$ cat src/rtl/pw_pkg.sv
// Shared definitions for the password sequence checker: FSM states,
// button index constants and the password slot lookup.
package pw_pkg;

    typedef enum logic [1:0] {
        IDLE     = 2'd0,
        COLLECT  = 2'd1,
        UNLOCKED = 2'd2,
        LOCKOUT  = 2'd3
    } pw_state_e;

    localparam logic [1:0] BTN_A = 2'd0;
    localparam logic [1:0] BTN_B = 2'd1;
    localparam logic [1:0] BTN_C = 2'd2;
    localparam logic [1:0] BTN_D = 2'd3;

    // Slot k of the password; slot 0 is the first press, stored in the top bits.
    function automatic logic [1:0] codeSlot(input logic [7:0] code, input logic [1:0] k);
        case (k)
            2'd0:    return code[7:6];
            2'd1:    return code[5:4];
            2'd2:    return code[3:2];
            default: return code[1:0];
        endcase
    endfunction

endpackage

$ cat src/rtl/press_edge_detect.sv
// Rising-edge press detector for the four buttons: flags a press, whether
// more than one button rose together, and the index of a single press.
module press_edge_detect
    import pw_pkg::*;
(
    input  logic       clkin,
    input  logic       reset,
    input  logic [3:0] btn_i,
    output logic       valid_o,
    output logic       multi_o,
    output logic [1:0] idx_o
);

    logic [3:0] btn_q;
    logic [3:0] press;

    // Reset to all-ones so a button held through reset release is not a press.
    always_ff @(posedge clkin or negedge reset) begin
        if (!reset) begin
            btn_q <= 4'b1111;
        end else begin
            btn_q <= btn_i;
        end
    end

    assign press   = btn_i & ~btn_q;
    assign valid_o = |press;
    assign multi_o = valid_o && !$onehot(press);

    always_comb begin
        idx_o = BTN_A;
        case (press)
            4'b0010: idx_o = BTN_B;
            4'b0100: idx_o = BTN_C;
            4'b1000: idx_o = BTN_D;
            default: idx_o = BTN_A;
        endcase
    end

endmodule

$ cat config.mk
export PLATFORM = ihp-sg13g2
export DESIGN_NAME = press_edge_detect
export DESIGN_NICKNAME = d
export VERILOG_FILES = /design/src/rtl/pw_pkg.sv /design/src/rtl/press_edge_detect.sv
export SDC_FILE = /design/constraint.sdc
export NUM_CORES = 1
export LEC_CHECK = 0
export CORE_AREA = 24 24 87 90
export DETAILED_ROUTE_END_ITERATION = 8
export DIE_AREA = 0 0 111 114
export DONT_BUFFER_PORTS = 1
export SETUP_SLACK_MARGIN = 0.4
export SKIP_CTS_REPAIR_TIMING = 1
export SLEW_MARGIN = 25
export SYNTH_ARGS = -nofsm -noshare
export SYNTH_HDL_FRONTEND = slang
export SYNTH_SLANG_ARGS = --single-unit
$ cat constraint.sdc
create_clock -name clkin -period 0.8 [get_ports clkin]
set_clock_uncertainty 0.1 [all_clocks]
set_input_delay 0.08 -clock clkin [delete_from_list [all_inputs] [get_ports clkin]]
set_output_delay 0.08 -clock clkin [all_outputs]
set_load 0.005 [all_outputs]
==> results of run 1 <==
## placed cells by master, fill, tap and decap left out
cell type,n
nand2_1,2
inv_1,4
buf_1,5
a22oi_1,2
buf_2,3
and2_1,1
xor2_1,1
dfrbpq_2,4
nand2b_1,1
a221oi_1,1
nand2_2,2
xnor2_1,1
nand4_1,2
a21oi_1,1
## final cells by class
class | instances | share of cell area
inverters | 4 | 0.0496
multi-input cells | 14 | 0.343
repair buffers | 4 | 0.0661
clock buffers | 4 | 0.0785
flip-flops and latches | 4 | 0.463
## routing by layer
layer	GRT usage	vias to the layer above	wire, um	part of all wire
Metal5	0	-	0	0
Metal4	0	0	10	0.011
Metal3	0.0190	4	467	0.52
Metal2	0.0289	79	412	0.46
Metal1	-	93	-	-
## metrics by stage
stage	hold slack [ns]	power, W	area [um^2]
floorplan	0.0308	0.000304	372
finish	-0.113	0.000454	439
CTS	-0.114	0.000450	406
detailed placement	0.0341	0.000310	372
global route	-0.131	0.000479	439
global placement	0.0338	0.000309	372
## logic make-up (layout without fill, tap and decap cells)
logic type      after synthesis  in the layout  synth area share
flops                         4              4             0.537
buf+inv                       4             12            0.0597
xor+xnor                      2              2            0.0796
compound gates                4              4             0.124
simple gates                  8              8             0.199
## final timing paths
check | startpoint | end | slack (ns)
min in group asynchronous | reset | btn_q[0] | -0.06
worst min-delay path | btn_i[0] | btn_q[0] | -0.11
max in group asynchronous | reset | btn_q[2] | 0.64
worst max-delay path | btn_q[1] | multi_o | -0.04
## power by group through the flow
stage | logic [W] | clock network, W | registers, W
after floorplan | 0.0000213 | 0 | 0.000282
after global placement | 0.0000258 | 0 | 0.000283
final | 0.0000314 | 0.000140 | 0.000283
after CTS | 0.0000264 | 0.000142 | 0.000281
after global routing | 0.0000363 | 0.000159 | 0.000284
after detailed placement | 0.0000264 | 0 | 0.000284
==> flow_metrics.tcl, run 1 <==
set metrics [dict create \
    tns_ns -0.0787 \
    synth_area_um2 365 \
    cts.clk_slew.worst_paths_ns 0.03 \
    ys_warn_count 1 \
    multi_input_area_um2 151 \
    drive_above_1_share 0.300 \
    synth.largest_area_cell "dfrbpq_1" \
    drt_drc_violations_left 0 \
    die_w_um 111 \
    fanout_violations 0 \
    yosys-top-cells-count "4 x dfrbpq_1, 4 x inv_1, 3 x nand2_1" \
    synth_top_area_share 0.537 \
    p_leak_nw 210 \
    grt-ovfl-total 0 \
    cts.sinks 4 \
    holdPathStages 1 \
    syn2layout_area_growth_pct 20.4 \
    power.share.clock 0.307 \
    synth_cell_types 12 \
    violations "hold timing, setup timing" \
    fin_crit_ns 0.844 \
    cts_root_buffer "buf_2" \
    antenna_left 0 \
    antenna_found_initial 0 \
    groute.usage.overall 0.0117 \
    max_flop_register "btn_q" \
    wl_per_cell_um 29.7 \
    fin_nets 37 \
    drt-initial-drc-count 8 \
    dieArea_mm2 0.0127 \
    cp_slowest_cell "dfrbpq_2" \
    intPower_w 0.000381 \
    cts_buffer_depth 2 \
    cp.depth 3 \
    die_y_um 114 \
    arrival_ns 0.66 \
    vias_per_cell 5.87 \
    grt_max_degree 6 \
    worst_pin_slew_ns 0.192 \
    power_frac_seq 0.624 \
    grt_pass1_wl_um 1290 \
    drv_slew 0 \
    period_share 1.06 \
    critical-path-top-delay-family "compound AO/OA/AOI/OAI gates" \
    synthesis.instances 22 \
    first_global_vias 165 \
    hold_viol 8 \
    rsz0062_at_grt "true" \
    seqCellArea_um2 203 \
    p_per_area_mw_per_mm2 1030 \
    largest_reg_flops 4 \
    comb_power_share 0.069 \
    gp_congestion 0.496 \
    relSlewSlack 0.923 \
    rows 16 \
    core_area_mm2 0.00380 \
    io_pins 10 \
    endpoint_kind "output port" \
    crit_buf_inv 0 \
    port_buffers 0 \
    cp.required_ns 0.62 \
    cap_violations 0 \
    clock.fmax_mhz 1180 \
    crit_fanout 3 \
    reg.largest.list "btn_q x4" \
    swShare 0.161 \
    hpwl_um 722 \
    synth-seq-cells 4 \
    n_antenna_cell 0 \
    path_cells "a22oi_1 -> a21oi_1 -> nand2b_1" \
    first_pass_iters 4 \
    wl_um 890 \
    synth-seq-area-share 0.537 \
    cts_tree "done" \
    p_sw_w 0.0000730 \
    htreeDepth 1 \
    n_fill_cell 296 \
    tap_cells 0 \
    post-place-ws_ns 0.107 \
    finish.utilization 0.115 \
    hp-class "in2reg" \
    finalNonFillerCells 30 \
    setup_viol 3 \
    startpoint_type "register" \
    route.vias.total 176 \
    fin_hold_ws_ns -0.113 \
    cts_buffers 3 \
    fin_ws_ns -0.0442 \
    dp_cells 22 \
    max_stage_delay_ns 0.19 \
    initial_utilization 0.0959 \
    avgSynthCellArea_um2 16.6 \
    synth.area.top_cells "dfrbpq_1 54%, inv_1 6.0%, nand2_1 6.0%" \
    ys.flop_type "dfrbpq_1" \
    synth_nets 28 \
    critPathKind "reg2out" \
    status "complete, but fails checks" \
    max-vdd-ir-drop_uv 4230 \
]
(Power assumes the default switching activity.)
==> inputs of run 2 (changes only) <==
--- a/config.mk
+++ b/config.mk
@@ -5,10 +5,13 @@
 export SDC_FILE = /design/constraint.sdc
 export NUM_CORES = 1
 export LEC_CHECK = 0
+export CELL_PAD_IN_SITES_DETAIL_PLACEMENT = 1
+export CELL_PAD_IN_SITES_GLOBAL_PLACEMENT = 2
 export CORE_AREA = 24 24 87 90
 export DETAILED_ROUTE_END_ITERATION = 8
 export DIE_AREA = 0 0 111 114
 export DONT_BUFFER_PORTS = 1
+export PLACE_DENSITY_LB_ADDON = 0.1
 export SETUP_SLACK_MARGIN = 0.4
 export SKIP_CTS_REPAIR_TIMING = 1
 export SLEW_MARGIN = 25
==> run 2 against run 1 <==
  * The run still ends with hold timing, setup timing unresolved
  * Clock power about the same
  * Global-route usage about the same
  * Largest power group unchanged
  * Design area increased by 2.1%
  * Non-clock buffer count unchanged
  * Combinational power increased by 8.0%
  * Critical endpoint unchanged
==> flow_metrics.tcl, run 2 (synthesis gave the netlist of run 1 again) <==
set metrics [dict create \
    fin_hold_ws_ns -0.111 \
    max-vdd-ir-drop_uv 2610 \
    p_per_area_mw_per_mm2 1020 \
    wl_metal3_um 361 \
    drt-initial-drc-count 6 \
    rsz0062_at_grt "true" \
    fin_ws_ns -0.0472 \
    initial_utilization 0.0959 \
    p_leak_nw 207 \
    fanout_violations 0 \
    max_stage_delay_ns 0.19 \
    drt-metal2-wl_um 620 \
    wl_per_cell_um 32.7 \
    top_layer "Metal3" \
    arrival_ns 0.67 \
    tns_ns -0.0910 \
    drv_slew 0 \
    core_area_mm2 0.00380 \
    cts.clk_slew.worst_paths_ns 0.03 \
    port_buffers 0 \
    hold_viol 8 \
    cts.sinks 4 \
    first_global_vias 147 \
    io_pins 10 \
    critPathKind "reg2out" \
    endpoint_kind "output port" \
    crit_fanout 3 \
    grt_pass1_wl_um 1220 \
    route.vias.total 158 \
    clock.fmax_mhz 1180 \
    startpoint_type "register" \
    fin_nets 37 \
    reg.largest.list "btn_q x4" \
    first_pass_iters 3 \
    status "complete, but fails checks" \
    crit_buf_inv 0 \
    fin_crit_ns 0.847 \
    die_y_um 114 \
    tap_cells 0 \
    relSlewSlack 0.931 \
    cts_root_buffer "buf_2" \
    htreeDepth 1 \
    route.metal4.wl_um 0 \
    cp_slowest_cell "dfrbpq_2" \
    cp.depth 3 \
    path_cells "a22oi_1 -> a21oi_1 -> nand2b_1" \
    cts_buffer_depth 2 \
    worst_pin_slew_ns 0.173 \
    rows 16 \
    dieArea_mm2 0.0127 \
    wl_um 981 \
    cap_violations 0 \
    syn2layout_area_growth_pct 22.9 \
    period_share 1.06 \
    grt_max_degree 6 \
    gp_congestion 0.473 \
    antenna_found_initial 0 \
    groute.usage.overall 0.0116 \
    violations "hold timing, setup timing" \
    max_flop_register "btn_q" \
    largest_reg_flops 4 \
    grt-ovfl-total 0 \
    post-place-ws_ns 0.0713 \
    postPlaceCellArea_um2 372 \
    cts_tree "done" \
    die_w_um 111 \
    cp.required_ns 0.62 \
    vias_per_cell 5.27 \
    startpoint "btn_q[1]" \
    setup_viol 2 \
    most-common-layout-cells "4 x inv_1, 4 x nand2_2, 4 x dfrbpq_2, 4 x buf_2, 4 x buf_1" \
    hpwl_um 814 \
    drive_above_1_share 0.400 \
    final_area_um2 448 \
    critical-path-top-delay-family "compound AO/OA/AOI/OAI gates" \
    n_antenna_cell 0 \
    hp-class "in2reg" \
    setup.worst_path.end "multi_o" \
    drt_drc_violations_left 0 \
    cts_buffers 3 \
    antenna_left 0 \
]
==> run 2: cell types whose count changed in the layout (fill, tap and decap cells not counted) <==
cell     change
nand2_2      +2
buf_2        +1
buf_1        -1
nand2_1      -2
==> run 2: metal layers <==
metal	track usage	up-vias
Metal1	-	93
Metal2	0.0363	65
Metal3	0.0134	0
Metal4	0	0
Metal5	0	-
==> run 2: worst min path at each step <==
| stage | startpoint | endpoint | slack, ns | cells after the start |
|---|---|---|---|---|
| after CTS | btn_i[0] | btn_q[0] | -0.11 | 1 |
| after detailed placement | btn_i[0] | btn_q[0] | 0.03 | 1 |
| final | btn_i[0] | btn_q[0] | -0.11 | 1 |
| after floorplan | btn_i[2] | btn_q[2] | 0.03 | 1 |
| after global placement | btn_i[0] | btn_q[0] | 0.03 | 1 |
| after global routing | btn_i[3] | btn_q[3] | -0.12 | 1 |
==> run 2: power by group <==
group	switching [W]	internal, W
clock network	0.0000512	0.0000871
logic	0.0000169	0.0000169
registers	0.00000547	0.000279
total	0.0000736	0.000383
==> run 2: cell type report <==
type	instances	area, um^2
Multi-Input combinational cell	14	158
Inverter	4	21.8
Sequential cell	4	203
Timing Repair Buffer	4	30.8
Clock buffer	4	34.5
Fill cell	304	3350
==> run 2: stage by stage <==
step	hold WS, ns	cells	util	total power (W)
floorplan	0.0308	22	-	0.000304
global placement	0.0344	22	0.0978	0.000312
detailed placement	0.0347	22	0.0978	0.000312
CTS	-0.113	26	0.107	0.000452
global route	-0.120	30	0.118	0.000478
finish	-0.111	30	0.118	0.000456
==> inputs of run 3 (changes only) <==
--- a/config.mk
+++ b/config.mk
@@ -5,14 +5,14 @@
 export SDC_FILE = /design/constraint.sdc
 export NUM_CORES = 1
 export LEC_CHECK = 0
+export BUFFER_PORTS_ARGS = -buffer_cell sg13g2_buf_2
 export CELL_PAD_IN_SITES_DETAIL_PLACEMENT = 1
 export CELL_PAD_IN_SITES_GLOBAL_PLACEMENT = 2
 export CORE_AREA = 24 24 87 90
 export DETAILED_ROUTE_END_ITERATION = 8
 export DIE_AREA = 0 0 111 114
-export DONT_BUFFER_PORTS = 1
 export PLACE_DENSITY_LB_ADDON = 0.1
-export SETUP_SLACK_MARGIN = 0.4
+export SETUP_SLACK_MARGIN = 0.5
 export SKIP_CTS_REPAIR_TIMING = 1
 export SLEW_MARGIN = 25
 export SYNTH_ARGS = -nofsm -noshare
==> run 3 against run 2 <==
  * The flow finishes with violations (setup timing)
  * Sequential power is essentially flat
  * Cell count grew 37%
  * Sequential share of layout area shrank 19 points
  * Maximum frequency shrank 2.8%
  * Worst hold slack gained 0.12 ns
  * Via count grew 30%
  * Critical path type unchanged
  * Largest cell class is now non-clock buffers
==> flow_metrics.tcl, run 3 (synthesis gave the netlist of run 1 again) <==
set metrics [dict create \
    fin_nets 48 \
    cap_violations 0 \
    io_pins 10 \
    power_frac_seq 0.526 \
    violations "setup timing" \
    max-vdd-ir-drop_uv 6560 \
    port_buffers 9 \
    fanout_violations 0 \
    cts.sinks 4 \
    fin_ws_ns -0.0715 \
    clock.fmax_mhz 1150 \
    period_share 1.09 \
    status "complete, but fails checks" \
    grt_busiest_layer "Metal2" \
    fin_crit_ns 0.872 \
    rows 16 \
    vias_per_cell 5.02 \
    drt-metal2-wl_um 533 \
    cts_tree "done" \
    comb_power_share 0.209 \
    dp_cells 37 \
    cts_buffers 3 \
    route.metal4.wl_um 3 \
    relSlewSlack 0.954 \
    dieArea_mm2 0.0127 \
    gp_congestion 0.467 \
    first_global_vias 237 \
    reg.largest.list "btn_q x4" \
    cp.required_ns 0.62 \
    n_antenna_cell 0 \
    most-common-layout-cells "9 x buf_2, 6 x buf_8, 4 x inv_8, 3 x nand2_2, 3 x dfrbpq_2" \
    wl_per_cell_um 24.0 \
    multi_input_area_um2 154 \
    grt_pass1_wl_um 1580 \
    n_fill_cell 293 \
    grt-ovfl-total 0 \
    final_common_cell "buf_2" \
    hold_viol 0 \
    core_area_mm2 0.00380 \
    wl_metal3_um 449 \
    drt-initial-drc-count 4 \
    intPower_w 0.000438 \
    grt_use_metal4 0 \
    drv_slew 0 \
    crit_fanout 3 \
    cts.clk_slew.worst_paths_ns 0.03 \
    post-place-ws_ns 0.0603 \
    tap_cells 0 \
    worst_pin_slew_ns 0.116 \
    p_sw_w 0.0000980 \
    initial_utilization 0.0959 \
    antenna_left 0 \
    hp-class "in2reg" \
    route.vias.total 206 \
    max_flop_register "btn_q" \
    wl_um 986 \
    tns_ns -0.249 \
    die_w_um 111 \
    htreeDepth 1 \
    drt_drc_violations_left 0 \
    rsz0062_at_grt "true" \
    groute.usage.overall 0.0134 \
    drive_above_1_share 0.659 \
    p_per_area_mw_per_mm2 709 \
    grt_max_degree 6 \
    syn2layout_area_growth_pct 107 \
    first_pass_iters 4 \
    seqCellArea_um2 201 \
    finish.utilization 0.199 \
    endpoint_kind "output port" \
    startpoint_type "register" \
    arrival_ns 0.69 \
    cts_root_buffer "buf_2" \
    p_leak_nw 193 \
    finalNonFillerCells 41 \
    largest_reg_flops 4 \
    grt_util_metal2 0.0363 \
    critPathKind "reg2out" \
    die_y_um 114 \
    cts_buffer_depth 2 \
    metal3_usage 0.0196 \
    antenna_found_initial 0 \
    swShare 0.183 \
    setup_viol 4 \
    final_area_um2 757 \
    power.share.clock 0.266 \
    postPlaceCellArea_um2 548 \
]
-- run 3: area by class of cell --
cell class / count / area share
Inverter: 4 / 0.0959
Timing Repair Buffer: 15 / 0.388
Sequential cell: 4 / 0.266
Clock buffer: 4 / 0.0456
Multi-Input combinational cell: 14 / 0.204
-- run 3: worst max-delay path, cell delays in order, from the launching register on --
cell and delay [ns]:
dfrbpq_2 0.19, nand2_2 0.06, xnor2_1 0.10, a221oi_1 0.09, buf_2 0.11
-- run 3: worst paths after layout --
| kind | end | slack (ns) | from | depth (start not counted) |
|---|---|---|---|---|
| max | idx_o[0] | -0.07 | btn_q[3] | 4 |
| min | btn_q[2] | 0.008 | btn_i[2] | 3 |
| max in group asynchronous | btn_q[3] | 0.54 | reset | 1 |
| min in group asynchronous | btn_q[1] | 0.03 | reset | 1 |
-- run 3: stage by stage --
step                      total power (W)  hold slack (ns)
final                            0.000537          0.00782
after CTS                        0.000498           0.0374
after global routing             0.000569         -0.00378
after detailed placement         0.000356            0.185
after floorplan                  0.000308           0.0260
after global placement           0.000356            0.188
-- run 3: power groups by stage --
| stage | logic [W] | registers, W | clock network [W] |
|---|---|---|---|
| after global routing | 0.000122 | 0.000283 | 0.000163 |
| after global placement | 0.0000729 | 0.000283 | 0 |
| after CTS | 0.0000736 | 0.000280 | 0.000144 |
| after floorplan | 0.0000252 | 0.000282 | 0 |
| after detailed placement | 0.0000731 | 0.000283 | 0 |
| final | 0.000112 | 0.000282 | 0.000143 |
-- run 3: routing by layer --
layer,share of wire,vias to the layer above
Metal5,0,-
Metal4,0.0030,0
Metal3,0.46,2
Metal2,0.54,89
Metal1,-,115
